`src/rtl/fifo_pkg.sv`:
```
// Shared helpers for the fifo family: width derivation and read-mode constants.
package fifo_pkg;

   localparam int FIFO_MODE_REG  = 0;
   localparam int FIFO_MODE_FWFT = 1;

   function automatic int clog2(input int n);
      int r;
      r = 0;
      while ((1 << r) < n) r++;
      return r;
   endfunction

   // Count must represent 0..depth inclusive, hence depth+1 values.
   function automatic int count_w(input int depth);
      return clog2(depth + 1);
   endfunction

   function automatic int addr_w(input int depth);
      return (clog2(depth) < 1) ? 1 : clog2(depth);
   endfunction

endpackage

```
`src/rtl/fifo_flagged_if.sv`:
```
// Producer/consumer side of fifo_flagged: write/read requests, data and status.
interface fifo_flagged_if #(
   parameter int width = 8,
   parameter int depth = 8
);
   import fifo_pkg::*;

   localparam int cnt_w = count_w(depth);

   logic             clear_i;
   logic             wr_en_i;
   logic             rd_en_i;
   logic [width-1:0] din_i;
   logic [width-1:0] dout_o;
   logic             full_o;
   logic             empty_o;
   logic             almost_full_o;
   logic             almost_empty_o;
   logic [cnt_w-1:0] count_o;
   logic             overflow_o;
   logic             underflow_o;

   modport master (
      output clear_i, wr_en_i, rd_en_i, din_i,
      input  dout_o, full_o, empty_o, almost_full_o, almost_empty_o,
             count_o, overflow_o, underflow_o
   );

   modport slave (
      input  clear_i, wr_en_i, rd_en_i, din_i,
      output dout_o, full_o, empty_o, almost_full_o, almost_empty_o,
             count_o, overflow_o, underflow_o
   );

endinterface

```
`src/rtl/fifo_ram.sv`:
```
// Storage array: one synchronous write port, one asynchronous read port.
module fifo_ram #(
   parameter int depth = 8,
   parameter int width = 8,
   parameter int aw    = 3
) (
   input  logic             clk_i,
   input  logic             wr_en,
   input  logic [aw-1:0]    wr_addr,
   input  logic [width-1:0] wr_data,
   input  logic [aw-1:0]    rd_addr,
   output logic [width-1:0] rd_data
);

   logic [width-1:0] mem [depth];

   always_ff @(posedge clk_i) begin
      if (wr_en) mem[wr_addr] <= wr_data;
   end

   assign rd_data = mem[rd_addr];

endmodule

```
`src/rtl/fifo_flagged.sv`:
```
// Single-clock FIFO with occupancy count, almost-full/empty thresholds,
// sticky overflow/underflow flags, synchronous flush and optional FWFT output.
module fifo_flagged
   import fifo_pkg::*;
#(
   parameter int depth         = 8,
   parameter int width         = 8,
   parameter int afull_thresh  = depth - 2,
   parameter int aempty_thresh = 2,
   parameter int fwft          = FIFO_MODE_REG
) (
   input  logic          clk_i,
   input  logic          reset_i,
   fifo_flagged_if.slave bus
);

   localparam int aw = addr_w(depth);
   localparam int cw = count_w(depth);

   logic [aw-1:0]    wr_ptr;
   logic [aw-1:0]    rd_ptr;
   logic [cw-1:0]    count;
   logic             ovf;
   logic             unf;
   logic             full;
   logic             empty;
   logic             rd_accept;
   logic             wr_accept;
   logic [width-1:0] rd_data;

   function automatic logic [aw-1:0] next_ptr(input logic [aw-1:0] p);
      return (p == aw'(depth - 1)) ? '0 : p + aw'(1);
   endfunction

   assign full  = (count == cw'(depth));
   assign empty = (count == '0);

   // A full FIFO still takes a write when a read frees a slot in the same cycle;
   // an empty FIFO never serves a read, even alongside a write.
   always_comb begin
      rd_accept = bus.rd_en_i && !empty && !bus.clear_i;
      wr_accept = bus.wr_en_i && (!full || rd_accept) && !bus.clear_i;
   end

   always_ff @(posedge clk_i or posedge reset_i) begin
      if (reset_i) begin
         wr_ptr <= '0;
         rd_ptr <= '0;
         count  <= '0;
         ovf    <= 1'b0;
         unf    <= 1'b0;
      end else if (bus.clear_i) begin
         wr_ptr <= '0;
         rd_ptr <= '0;
         count  <= '0;
         ovf    <= 1'b0;
         unf    <= 1'b0;
      end else begin
         if (wr_accept) wr_ptr <= next_ptr(wr_ptr);
         if (rd_accept) rd_ptr <= next_ptr(rd_ptr);
         case ({wr_accept, rd_accept})
            2'b10:   count <= count + cw'(1);
            2'b01:   count <= count - cw'(1);
            default: count <= count;
         endcase
         ovf <= ovf | (bus.wr_en_i && !wr_accept);
         unf <= unf | (bus.rd_en_i && !rd_accept);
      end
   end

   fifo_ram #(
      .depth (depth),
      .width (width),
      .aw    (aw)
   ) u_ram (
      .clk_i   (clk_i),
      .wr_en   (wr_accept),
      .wr_addr (wr_ptr),
      .wr_data (bus.din_i),
      .rd_addr (rd_ptr),
      .rd_data (rd_data)
   );

   generate
      if (fwft == FIFO_MODE_FWFT) begin : g_fwft
         // Head word shows through directly; forced to zero while empty.
         assign bus.dout_o = empty ? '0 : rd_data;
      end else begin : g_reg
         logic [width-1:0] dout_q;
         always_ff @(posedge clk_i or posedge reset_i) begin
            if (reset_i)        dout_q <= '0;
            else if (rd_accept) dout_q <= rd_data;
         end
         assign bus.dout_o = dout_q;
      end
   endgenerate

   assign bus.full_o         = full;
   assign bus.empty_o        = empty;
   assign bus.almost_full_o  = (count >= cw'(afull_thresh));
   assign bus.almost_empty_o = (count <= cw'(aempty_thresh));
   assign bus.count_o        = count;
   assign bus.overflow_o     = ovf;
   assign bus.underflow_o    = unf;

endmodule

```
`src/flat_wrapper.sv`:
```
// flat-port wrapper written by rule: the top's interface ports become plain ports
module fifo_flagged_flat import fifo_pkg::*;
#(
   parameter int depth         = 8,
   parameter int width         = 8,
   parameter int afull_thresh  = depth - 2,
   parameter int aempty_thresh = 2,
   parameter int fwft          = FIFO_MODE_REG
)
  (clk_i, reset_i, bus_clear_i, bus_wr_en_i, bus_rd_en_i, bus_din_i, bus_dout_o, bus_full_o, bus_empty_o, bus_almost_full_o, bus_almost_empty_o, bus_count_o, bus_overflow_o, bus_underflow_o);
  fifo_flagged_if #(.width(width), .depth(depth)) bus_i ();
  input  logic clk_i;
  input  logic reset_i;
  input wire logic [$bits(bus_i.clear_i)-1:0] bus_clear_i;
  input wire logic [$bits(bus_i.wr_en_i)-1:0] bus_wr_en_i;
  input wire logic [$bits(bus_i.rd_en_i)-1:0] bus_rd_en_i;
  input wire logic [$bits(bus_i.din_i)-1:0] bus_din_i;
  output wire logic [$bits(bus_i.dout_o)-1:0] bus_dout_o;
  output wire logic [$bits(bus_i.full_o)-1:0] bus_full_o;
  output wire logic [$bits(bus_i.empty_o)-1:0] bus_empty_o;
  output wire logic [$bits(bus_i.almost_full_o)-1:0] bus_almost_full_o;
  output wire logic [$bits(bus_i.almost_empty_o)-1:0] bus_almost_empty_o;
  output wire logic [$bits(bus_i.count_o)-1:0] bus_count_o;
  output wire logic [$bits(bus_i.overflow_o)-1:0] bus_overflow_o;
  output wire logic [$bits(bus_i.underflow_o)-1:0] bus_underflow_o;
  assign bus_i.clear_i = bus_clear_i;
  assign bus_i.wr_en_i = bus_wr_en_i;
  assign bus_i.rd_en_i = bus_rd_en_i;
  assign bus_i.din_i = bus_din_i;
  assign bus_dout_o = bus_i.dout_o;
  assign bus_full_o = bus_i.full_o;
  assign bus_empty_o = bus_i.empty_o;
  assign bus_almost_full_o = bus_i.almost_full_o;
  assign bus_almost_empty_o = bus_i.almost_empty_o;
  assign bus_count_o = bus_i.count_o;
  assign bus_overflow_o = bus_i.overflow_o;
  assign bus_underflow_o = bus_i.underflow_o;
  fifo_flagged #(.depth(depth), .width(width), .afull_thresh(afull_thresh), .aempty_thresh(aempty_thresh), .fwft(fwft)) u_core (.clk_i(clk_i), .reset_i(reset_i), .bus(bus_i));
endmodule
```
`config.mk`:
```
export PLATFORM = ihp-sg13g2
export DESIGN_NAME = fifo_flagged_flat
export DESIGN_NICKNAME = d
export VERILOG_FILES = /design/src/rtl/fifo_pkg.sv /design/src/rtl/fifo_flagged_if.sv /design/src/rtl/fifo_ram.sv /design/src/rtl/fifo_flagged.sv /design/src/flat_wrapper.sv
export SDC_FILE = /design/constraint.sdc
export NUM_CORES = 1
export LEC_CHECK = 0
export ABC_CLOCK_PERIOD_IN_PS = 1500
export BUFFER_PORTS_ARGS = -buffer_cell sg13g2_buf_4
export CAP_MARGIN = 20
export CORE_MARGIN = 20
export CORE_UTILIZATION = 40
export DETAILED_ROUTE_END_ITERATION = 12
export GPL_ROUTABILITY_DRIVEN = 0
export PLACE_DENSITY_LB_ADDON = 0.08
export SYNTH_ARGS = -nofsm -noshare
export SYNTH_HDL_FRONTEND = slang
export SYNTH_SLANG_ARGS = --single-unit
export TNS_END_PERCENT = 10
```
`constraint.sdc`:
```
create_clock -name clk_i -period 1.5 [get_ports clk_i]
set_clock_uncertainty 0.15 [all_clocks]
set_input_delay 0.075 -clock clk_i [delete_from_list [all_inputs] [get_ports clk_i]]
set_output_delay 0.075 -clock clk_i [all_outputs]
set_load 0.01 [all_outputs]
```
==> results of run 1 <==
-- state kept, by name, indices dropped and copies added, names as in the netlist --
register	flops
u_core.bus.overflow_o	1
u_core.bus.dout_o	8
u_core.u_ram.mem	64
u_core.rd_ptr	3
u_core.bus.count_o	4
u_core.wr_ptr	3
u_core.bus.underflow_o	1
-- cells in the mapped netlist (all sizes together) (2+ instances only) --
cell | instances | area share (%)
a21o | 3 | 0.53
a21oi | 22 | 2.8
and2 | 3 | 0.38
buf | 23 | 3.4
dfrbpq | 84 | 57
inv | 6 | 0.45
mux2 | 66 | 17
mux4 | 16 | 8.5
nand2 | 3 | 0.30
nand2b | 6 | 0.76
nand3 | 7 | 0.88
nand4 | 6 | 0.91
nor2 | 22 | 2.2
nor2b | 14 | 1.8
nor3 | 2 | 0.25
o21ai | 5 | 0.63
or2 | 2 | 0.25
or4 | 2 | 0.40
xor2 | 5 | 1.0
-- critical path, stage by stage, from the launching register on --
cell,delay (ps)
dfrbpq_1,180
buf_1,130
or4_1,240
buf_1,130
inv_1,70
buf_4,100
-- what timing repair did --
item	CTS	global route
resized for setup	0	0
endpoints found under the setup margin	8	5
hold buffers	12	0
pin swaps	1	1
hold endpoints to repair	78	0
gates cloned	0	0
setup buffers	1	2
-- through the flow --
| stage | setup TNS [ps] | setup slack (ps) |
|---|---|---|
| floorplan | 0 | 201 |
| global placement | 0 | 36.8 |
| detailed placement | -249 | -34.0 |
| CTS | 0 | 79.2 |
| global route | 0 | 6.08 |
| finish | 0 | 100 |
-- cell families after synthesis --
group,count (synthesis),synth area share [%]
XOR/XNOR,6,1.21
AO/OA/AOI/OAI,31,4.08
multiplexers,82,25.1
AND/OR/NAND/NOR,70,8.61
buffers and inverters,29,3.83
other,1,0.101
flip-flops,84,57.1
-- metal layers --
metal	part of all wire [%]	track usage (%)
Metal4	0.85	0
Metal3	48	9.34
Metal2	51	13.6
Metal5	0	0
-- how the worst max path moves through the flow --
stage / endpoint / depth (start not counted) / slack [ps] / startpoint
4_1_cts: u_core.u_ram.mem[6][4]$_DFFE_PP_ / 6 / 80 / u_core.bus.count_o[0]$_DFFE_PP0P_
2_1_floorplan: u_core.u_ram.mem[5][0]$_DFFE_PP_ / 7 / 200 / u_core.bus.count_o[3]$_DFFE_PP0P_
5_1_grt: u_core.u_ram.mem[6][7]$_DFFE_PP_ / 6 / 6 / u_core.bus.count_o[0]$_DFFE_PP0P_
3_5_place_dp: u_core.u_ram.mem[0][1]$_DFFE_PP_ / 5 / -30 / u_core.bus.count_o[0]$_DFFE_PP0P_
6_report: bus_empty_o / 5 / 100 / u_core.bus.count_o[3]$_DFFE_PP0P_
3_3_place_gp: u_core.u_ram.mem[0][1]$_DFFE_PP_ / 5 / 40 / u_core.bus.count_o[0]$_DFFE_PP0P_
-- layout make-up --
type | instances | area, um2 | area share [%]
clock buffers | 17 | 392 | 4.41
repair buffers | 86 | 1000 | 11.3
multi-input cells | 189 | 2810 | 31.6
inverters | 6 | 32.7 | 0.368
flip-flops and latches | 84 | 4120 | 46.4
tie cells | 64 | 464 | 5.23
clock inverters | 12 | 65.3 | 0.736
-- power groups by stage --
stage	combinational (mW)	clock [mW]	sequential, mW
2_1_floorplan	0.600	0	3.72
3_3_place_gp	0.914	0	3.74
3_5_place_dp	0.923	0	3.74
4_1_cts	0.950	1.46	3.71
5_1_grt	1.02	1.53	3.73
6_report	0.934	1.42	3.70
==> impl_metrics.py, run 1 <==
metrics = {
    "outcome": {
        "status": "complete, but fails checks",
        "violations": "max-fanout violations",
    },
    "sta": {
        "fmax_mhz": 715,
        "hold_slack_ps": 138,
        "rsz0062_at_grt": "no",
        "min_period_ps": 1400,
        "maxSlewViolCount": 0,
        "hold_viol_final": 0,
        "fanout_violations": 1,
        "worst_pin_slew_ps": 289,
        "setup_viol": 0,
        "fin_crit_sh_pct": 93.3,
        "slew_headroom_pct": 88.5,
    },
    "grt": {
        "grt_max_degree": 17,
        "grt_usage_pct": 5.61,
        "grt_pass1_vias": 2832,
        "antenna_found_initial": 0,
        "grt_pass1_wl_mm": 19.0,
        "overflow": 0,
    },
    "routing": {
        "metal4_length_um": 101,
        "wl_metal2_mm": 6.14,
        "drc_errors": 0,
        "via_per_inst": 5.67,
        "route.metal3.wl_mm": 5.70,
        "antenna_left": 0,
        "routed_wirelength_mm": 11.9,
        "vias": 2597,
        "drtPass1Iterations": 4,
        "initialDrtViolationCount": 111,
        "wl_per_cell_um": 26.1,
    },
    "placement": {
        "place_inst": 414,
        "post-dp-hpwl_mm": 8.65,
        "placedInstanceArea_um2": 8200,
        "numPortBuffers": 30,
    },
    "synthesis": {
        "syn_inst": 303,
        "synth_seq_cells": 84,
        "ys_seq_area_share_pct": 57.1,
        "ys.flop_type": "dfrbpq_1",
        "yosys.cell_types.count": 28,
        "ys_warn_count": 1,
        "syn_area_per_cell_um2": 23.8,
        "synth_area_um2": 7210,
    },
    "min_path": {
        "min_from": "u_core.bus.overflow_o$_DFF_PP0_",
        "hold_path.class": "reg -> reg",
        "min_path_cells": 2,
        "hold_end": "u_core.bus.overflow_o$_DFF_PP0_",
    },
    "critical_path": {
        "start_kind": "register",
        "reg2reg_slack_ps": 100,
        "r2r-start": "u_core.bus.count_o[0]$_DFFE_PP0P_",
        "crit_arrival_ps": 1170,
        "ff2ff_path_depth": 6,
        "critPathKind": "reg -> out",
        "cp_max_fo": 6,
        "worstPathRequired_ps": 1270,
        "timing.rr.end": "u_core.u_ram.mem[6][4]$_DFFE_PP_",
        "endpoint_kind": "output pin",
    },
    "floorplan": {
        "die_h_um": 174,
        "die_w_um": 174,
        "initial_core_util_pct": 41.9,
        "io_pins": 31,
        "die-area_um2": 30400,
        "tap_cells": 0,
        "fp-row-count": 34,
        "core-area_um2": 17200,
    },
    "power": {
        "p_sw_share_pct": 17.7,
        "pwr-share-seq_pct": 61.1,
        "p_leak_nw": 577,
        "clockPowerShare_pct": 23.5,
        "p_int_mw": 4.99,
        "p_comb_share_pct": 15.4,
        "p_switching_mw": 1.07,
        "powerDensity_nw_per_um2": 683,
        "peakVddDrop_mv": 3.87,
        "total_power_mw": 6.06,
    },
    "finish": {
        "fin_area_um2": 8880,
        "area_growth_pct": 23.2,
        "final_common_cell": "dfrbpq_1",
        "final_cells": 458,
        "final_util_pct": 51.6,
        "fill_cells": 933,
        "mostFrequentLayoutCells": "dfrbpq_1 (84), mux2_1 (66), tiehi (64), buf_4 (34), buf_1 (34)",
        "drive_gt1_share_pct": 12.4,
        "nNetsFinal": 461,
        "antenna_cells": 0,
    },
    "clock_network": {
        "clkTransAtPathRegs_ps": 30,
        "cts_made_buffers": 17,
        "cts.path.max_buffers": 2,
        "clock_sinks": 84,
        "clock_latency_ps": 340,
        "cts_root_buf": "buf_4",
        "cts_tree": "built",
        "htree_levels": 4,
    },
    "run": {
        "maxCapViolCount": 0,
    },
}
(Power assumes the default switching activity.)
==> run 2: changes to the inputs <==
--- a/config.mk
+++ b/config.mk
@@ -8,6 +8,8 @@
 export ABC_CLOCK_PERIOD_IN_PS = 1500
 export BUFFER_PORTS_ARGS = -buffer_cell sg13g2_buf_4
 export CAP_MARGIN = 20
+export CELL_PAD_IN_SITES_DETAIL_PLACEMENT = 0
+export CELL_PAD_IN_SITES_GLOBAL_PLACEMENT = 1
 export CORE_MARGIN = 20
 export CORE_UTILIZATION = 40
 export DETAILED_ROUTE_END_ITERATION = 12
==> impl_metrics.py, run 2 (same netlist as run 1, synthesis figures left out) <==
metrics = {
    "outcome": {
        "status": "complete, but fails checks",
        "violations": "max-fanout violations",
    },
    "power": {
        "p_switching_mw": 1.08,
        "powerDensity_nw_per_um2": 678,
        "p_int_mw": 4.99,
        "p_sw_share_pct": 17.8,
        "peakVddDrop_mv": 7.88,
        "clockPowerShare_pct": 23.4,
        "pwr-share-seq_pct": 61.1,
        "p_leak_nw": 572,
        "p_comb_share_pct": 15.4,
    },
    "sta": {
        "slew_headroom_pct": 88.0,
        "fanout_violations": 1,
        "hold_viol_final": 0,
        "hold_slack_ps": 135,
        "rsz0062_at_grt": "yes",
        "fmax_mhz": 701,
        "min_period_ps": 1430,
        "worst_pin_slew_ps": 300,
        "fin_crit_sh_pct": 95.0,
        "setup_viol": 0,
        "maxSlewViolCount": 0,
    },
    "finish": {
        "top_register": "u_core.u_ram.mem",
        "drive_gt1_share_pct": 13.5,
        "antenna_cells": 0,
        "final_util_pct": 52.0,
        "largest_reg_flops": 64,
        "area_growth_pct": 24.3,
        "mostFrequentLayoutCells": "dfrbpq_1 (84), mux2_1 (66), tiehi (64), buf_4 (36), buf_1 (30)",
        "final_common_cell": "dfrbpq_1",
        "nNetsFinal": 461,
    },
    "critical_path": {
        "crit_arrival_ps": 1490,
        "cp_max_fo": 5,
        "endpoint_kind": "register",
        "ff2ff_path_depth": 7,
        "start_kind": "register",
        "timing.rr.end": "u_core.u_ram.mem[6][1]$_DFFE_PP_",
        "critPathKind": "reg -> reg",
        "r2r-start": "u_core.bus.count_o[0]$_DFFE_PP0P_",
        "worstPathRequired_ps": 1570,
        "reg2reg_slack_ps": 70,
    },
    "clock_network": {
        "clkTransAtPathRegs_ps": 40,
        "cts_tree": "built",
        "htree_levels": 4,
        "cts.path.max_buffers": 2,
        "cts_made_buffers": 17,
        "cts_root_buf": "buf_4",
        "clock_latency_ps": 330,
        "clock_sinks": 84,
    },
    "placement": {
        "post-dp-hpwl_mm": 8.99,
        "numPortBuffers": 30,
    },
    "routing": {
        "wl_per_cell_um": 26.9,
        "initialDrtViolationCount": 71,
        "drc_errors": 0,
        "metal4_length_um": 80,
        "drtPass1Iterations": 4,
        "routed_wirelength_mm": 12.3,
        "via_per_inst": 5.64,
        "wl_metal2_mm": 6.48,
        "route.metal3.wl_mm": 5.79,
        "vias": 2585,
        "antenna_left": 0,
    },
    "floorplan": {
        "initial_core_util_pct": 41.9,
        "io_pins": 31,
        "fp-row-count": 34,
        "die-area_um2": 30400,
        "tap_cells": 0,
        "die_w_um": 174,
        "die_h_um": 174,
        "core-area_um2": 17200,
    },
    "min_path": {
        "min_path_cells": 2,
        "min_from": "u_core.bus.overflow_o$_DFF_PP0_",
        "hold_path.class": "reg -> reg",
        "hold_end": "u_core.bus.overflow_o$_DFF_PP0_",
    },
    "run": {
        "maxCapViolCount": 0,
    },
    "grt": {
        "grt_pass1_wl_mm": 19.2,
        "grt_pass1_vias": 2837,
        "antenna_found_initial": 0,
        "grt_usage_pct": 5.66,
        "grt_max_degree": 17,
        "overflow": 0,
    },
}
-- run 2: power by group through the flow --
stage	Clock (mW)	Sequential (mW)	Combinational, mW
2_1_floorplan	0	3.72	0.600
3_3_place_gp	0	3.75	0.910
3_5_place_dp	0	3.75	0.920
4_1_cts	1.45	3.72	0.946
5_1_grt	1.54	3.74	1.02
6_report	1.42	3.71	0.938
-- run 2: worst max path at each step --
stage                                                 start                                to  slack, ps  cells after the start
final                     u_core.bus.count_o[0]$_DFFE_PP0P_  u_core.u_ram.mem[6][1]$_DFFE_PP_         70                      7
after floorplan           u_core.bus.count_o[3]$_DFFE_PP0P_  u_core.u_ram.mem[5][0]$_DFFE_PP_        200                      7
after global placement    u_core.bus.count_o[0]$_DFFE_PP0P_  u_core.u_ram.mem[0][4]$_DFFE_PP_        -20                      6
after CTS                 u_core.bus.count_o[0]$_DFFE_PP0P_  u_core.u_ram.mem[1][0]$_DFFE_PP_        -10                      6
after global routing      u_core.bus.count_o[0]$_DFFE_PP0P_  u_core.u_ram.mem[6][5]$_DFFE_PP_        -20                      7
after detailed placement  u_core.bus.count_o[0]$_DFFE_PP0P_  u_core.u_ram.mem[0][3]$_DFFE_PP_        -60                      6
-- run 2: layout make-up --
| cell class | instances | area (um2) |
|---|---|---|
| fillers | 939 | 8250 |
| flip-flops and latches | 84 | 4120 |
| multi-input cells | 189 | 2810 |
| repair buffers | 86 | 1080 |
| tie cells | 64 | 464 |
| clock buffers | 17 | 392 |
| clock inverters | 12 | 65.3 |
| inverters | 6 | 32.7 |
-- run 2: through the flow --
step	power, mW	TNS, ps	std cells	cell area [um2]	worst slack (ps)
2_1_floorplan	4.32	0	366	7660	201
3_3_place_gp	4.66	-151	414	8240	-20.5
5_1_grt	6.31	-130	458	8960	-22.4
6_report	6.07	0	458	8960	74.3
4_1_cts	6.12	-87.8	457	8920	-13.6
3_5_place_dp	4.67	-850	414	8240	-62.1
-- run 2: timing repair --
action / CTS / global route
endpoints found under the hold margin: 75 / 0
pin swaps: 1 / 1
gates cloned: 0 / 0
setup buffers: 2 / 1
endpoints found under the setup margin: 16 / 22
hold buffers: 12 / 0
resized for setup: 1 / 3
-- run 2: worst max-delay path: stages, from the launching register on --
cell and delay (ps):
dfrbpq_1 180, nand2b_1 80, or4_1 130, and2_1 150
buf_8 100, nand4_1 210, buf_1 170, mux2_1 150
-- run 2: routing by layer --
metal	vias up	GRT usage, %	part of all wire [%]
Metal3	22	9.56	47
Metal2	1157	13.5	52
Metal1	1406	-	-
Metal5	-	0	0
Metal4	0	0	0.65
==> run 3: changes to the inputs <==
--- a/config.mk
+++ b/config.mk
@@ -5,7 +5,7 @@
 export SDC_FILE = /design/constraint.sdc
 export NUM_CORES = 1
 export LEC_CHECK = 0
-export ABC_CLOCK_PERIOD_IN_PS = 1500
+export ABC_CLOCK_PERIOD_IN_PS = 1400
 export BUFFER_PORTS_ARGS = -buffer_cell sg13g2_buf_4
 export CAP_MARGIN = 20
 export CELL_PAD_IN_SITES_DETAIL_PLACEMENT = 0
==> constraint.sdc (replaced) <==
create_clock -name clk_i -period 1.4 [get_ports clk_i]
set_clock_uncertainty 0.15 [all_clocks]
set_input_delay 0.07 -clock clk_i [delete_from_list [all_inputs] [get_ports clk_i]]
set_output_delay 0.07 -clock clk_i [all_outputs]
set_load 0.01 [all_outputs]
==> impl_metrics.py, run 3 (same netlist as run 1, synthesis figures left out) <==
metrics = {
    "clock_network": {
        "clock_sinks": 84,
        "htree_levels": 4,
        "cts_made_buffers": 17,
        "cts.path.max_buffers": 2,
        "clock_latency_ps": 330,
        "cts_tree": "built",
        "clkTransAtPathRegs_ps": 40,
        "cts_root_buf": "buf_4",
    },
    "grt": {
        "grt_pass1_wl_mm": 19.4,
        "antenna_found_initial": 0,
        "grt_pass1_vias": 2843,
        "use_metal4_pct": 0,
        "overflow": 0,
        "metal3_usage_pct": 9.74,
        "grt_usage_pct": 5.74,
        "grt_max_degree": 17,
        "grtUsagemetal2_pct": 13.7,
        "top_usage_layer": "Metal2",
    },
    "power": {
        "p_int_mw": 5.35,
        "powerDensity_nw_per_um2": 729,
        "p_comb_share_pct": 15.5,
        "p_sw_share_pct": 18.1,
        "p_leak_nw": 573,
        "peakVddDrop_mv": 5.11,
        "clockPowerShare_pct": 23.6,
        "pwr-share-seq_pct": 60.9,
        "p_switching_mw": 1.18,
        "total_power_mw": 6.53,
    },
    "placement": {
        "place_inst": 417,
        "post-dp-hpwl_mm": 9.04,
        "numPortBuffers": 30,
    },
    "critical_path": {
        "cp.depth": 6,
        "ff2ff_path_depth": 6,
        "cp_max_fo": 5,
        "crit_arrival_ps": 1380,
        "critPathTopFamily": "simple AND/OR/NAND/NOR gates",
        "slowest_delay_ps": 230,
        "r2r-start": "u_core.bus.count_o[0]$_DFFE_PP0P_",
        "start_kind": "register",
        "worstPathRequired_ps": 1460,
        "worstSetupEndpoint": "u_core.bus.count_o[3]$_DFFE_PP0P_",
        "timing.critical_path.from": "u_core.bus.count_o[0]$_DFFE_PP0P_",
        "reg2reg_slack_ps": 80,
        "crit_chain": "buf_1 -> or4_1 -> and2_2 -> nand3b_1 -> a22oi_1 -> mux2_1",
        "endpoint_kind": "register",
        "timing.rr.end": "u_core.bus.count_o[3]$_DFFE_PP0P_",
        "critPathBufInv": 1,
        "critPathKind": "reg -> reg",
        "slowest_stage": "or4_1",
    },
    "routing": {
        "drc_errors": 0,
        "drtPass1Iterations": 4,
        "antenna_left": 0,
        "routed_wirelength_mm": 12.5,
        "wl_metal2_mm": 6.52,
        "vias": 2611,
        "route.metal3.wl_mm": 5.87,
        "via_per_inst": 5.69,
        "wl_per_cell_um": 27.1,
        "initialDrtViolationCount": 70,
        "metal4_length_um": 61,
    },
    "finish": {
        "final_common_cell": "dfrbpq_1",
        "antenna_cells": 0,
        "largest_reg_flops": 64,
        "area_growth_pct": 24.3,
        "ff_latch_area_um2": 4120,
        "top_register": "u_core.u_ram.mem",
        "fill_cells": 937,
        "mostFrequentLayoutCells": "dfrbpq_1 (84), mux2_1 (66), tiehi (64), buf_4 (34), buf_1 (26)",
        "final_cells": 459,
        "multi_input_comb_area_um2": 2810,
        "nNetsFinal": 462,
        "final_util_pct": 52.1,
        "drive_gt1_share_pct": 14.6,
    },
    "floorplan": {
        "core-area_um2": 17200,
        "initial_core_util_pct": 41.9,
        "io_pins": 31,
        "die_w_um": 174,
        "tap_cells": 0,
        "die_h_um": 174,
        "die-area_um2": 30400,
        "fp-row-count": 34,
    },
    "run": {
        "maxCapViolCount": 0,
    },
    "sta": {
        "maxSlewViolCount": 0,
        "slew_headroom_pct": 90.4,
        "fmax_mhz": 760,
        "fin_crit_sh_pct": 94.0,
        "worst_pin_slew_ps": 241,
        "fin_tns_setup_ps": 0,
        "rsz0062_at_grt": "yes",
        "hold_viol_final": 0,
        "min_period_ps": 1320,
        "setup_viol": 0,
        "hold_slack_ps": 135,
        "fanout_violations": 1,
    },
    "min_path": {
        "hold_path.class": "reg -> reg",
    },
    "outcome": {
        "violations": "max-fanout violations",
        "status": "complete, but fails checks",
    },
}
==> run 3: cell types whose count changed in the layout (fill, tap and decap cells not counted) <==
| cell | before | now |
|---|---|---|
| and2_2 | 0 | 1 |
| and2_1 | 3 | 2 |
| buf_4 | 36 | 34 |
| buf_1 | 30 | 26 |
| nor2b_2 | 1 | 0 |
| nor2b_1 | 13 | 14 |
| buf_2 | 4 | 11 |
==> run 3: power by group through the flow <==
| stage | Clock, mW | Sequential [mW] | Combinational [mW] |
|---|---|---|---|
| global route | 1.67 | 4.01 | 1.09 |
| floorplan | 0 | 3.99 | 0.643 |
| detailed placement | 0 | 4.02 | 0.991 |
| finish | 1.54 | 3.98 | 1.01 |
| CTS | 1.57 | 3.98 | 1.02 |
| global placement | 0 | 4.01 | 0.988 |
==> run 3: worst min path at each step <==
stage,from,cells after the start,to,slack (ps)
floorplan,bus_din_i[0],1,u_core.u_ram.mem[4][0]$_DFFE_PP_,50
global placement,u_core.bus.underflow_o$_DFF_PP0_,2,u_core.bus.underflow_o$_DFF_PP0_,130
detailed placement,u_core.bus.overflow_o$_DFF_PP0_,2,u_core.bus.overflow_o$_DFF_PP0_,130
CTS,u_core.bus.overflow_o$_DFF_PP0_,2,u_core.bus.overflow_o$_DFF_PP0_,140
global route,u_core.bus.underflow_o$_DFF_PP0_,2,u_core.bus.underflow_o$_DFF_PP0_,160
finish,u_core.bus.overflow_o$_DFF_PP0_,2,u_core.bus.overflow_o$_DFF_PP0_,130
==> run 3: per-stage QoR <==
stage	area (um2)	worst slack (ps)
detailed placement	8290	71.4
CTS	8940	46.4
finish	8960	84.3
floorplan	7660	101
global placement	8290	51.0
global route	8960	-8.15
==> run 3: layer usage <==
layer,share of wire (%),up-vias
Metal2,52,1190
Metal1,-,1403
Metal3,47,18
Metal4,0.49,0
Metal5,0,-
==> run 3: cell type report <==
cell class,count,area share [%]
Tie cell,64,5.18
Clock inverter,12,0.729
Sequential cell,84,45.9
Inverter,6,0.364
Timing Repair Buffer,87,12.1
Clock buffer,17,4.37
Multi-Input combinational cell,189,31.4
==> run 3: repair_timing <==
action                                  CTS  global route
hold buffers                             12             0
endpoints found under the setup margin    0            26
hold endpoints to repair                 76             0
resized for setup                         0             4
setup buffers                             0             1
==> run 3: worst register-to-register path, stage delays in order, from the launching register on <==
cell and delay, ps:
dfrbpq_1 170, buf_1 100, or4_1 230, and2_2 130
nand3b_1 130, a22oi_1 110, mux2_1 180
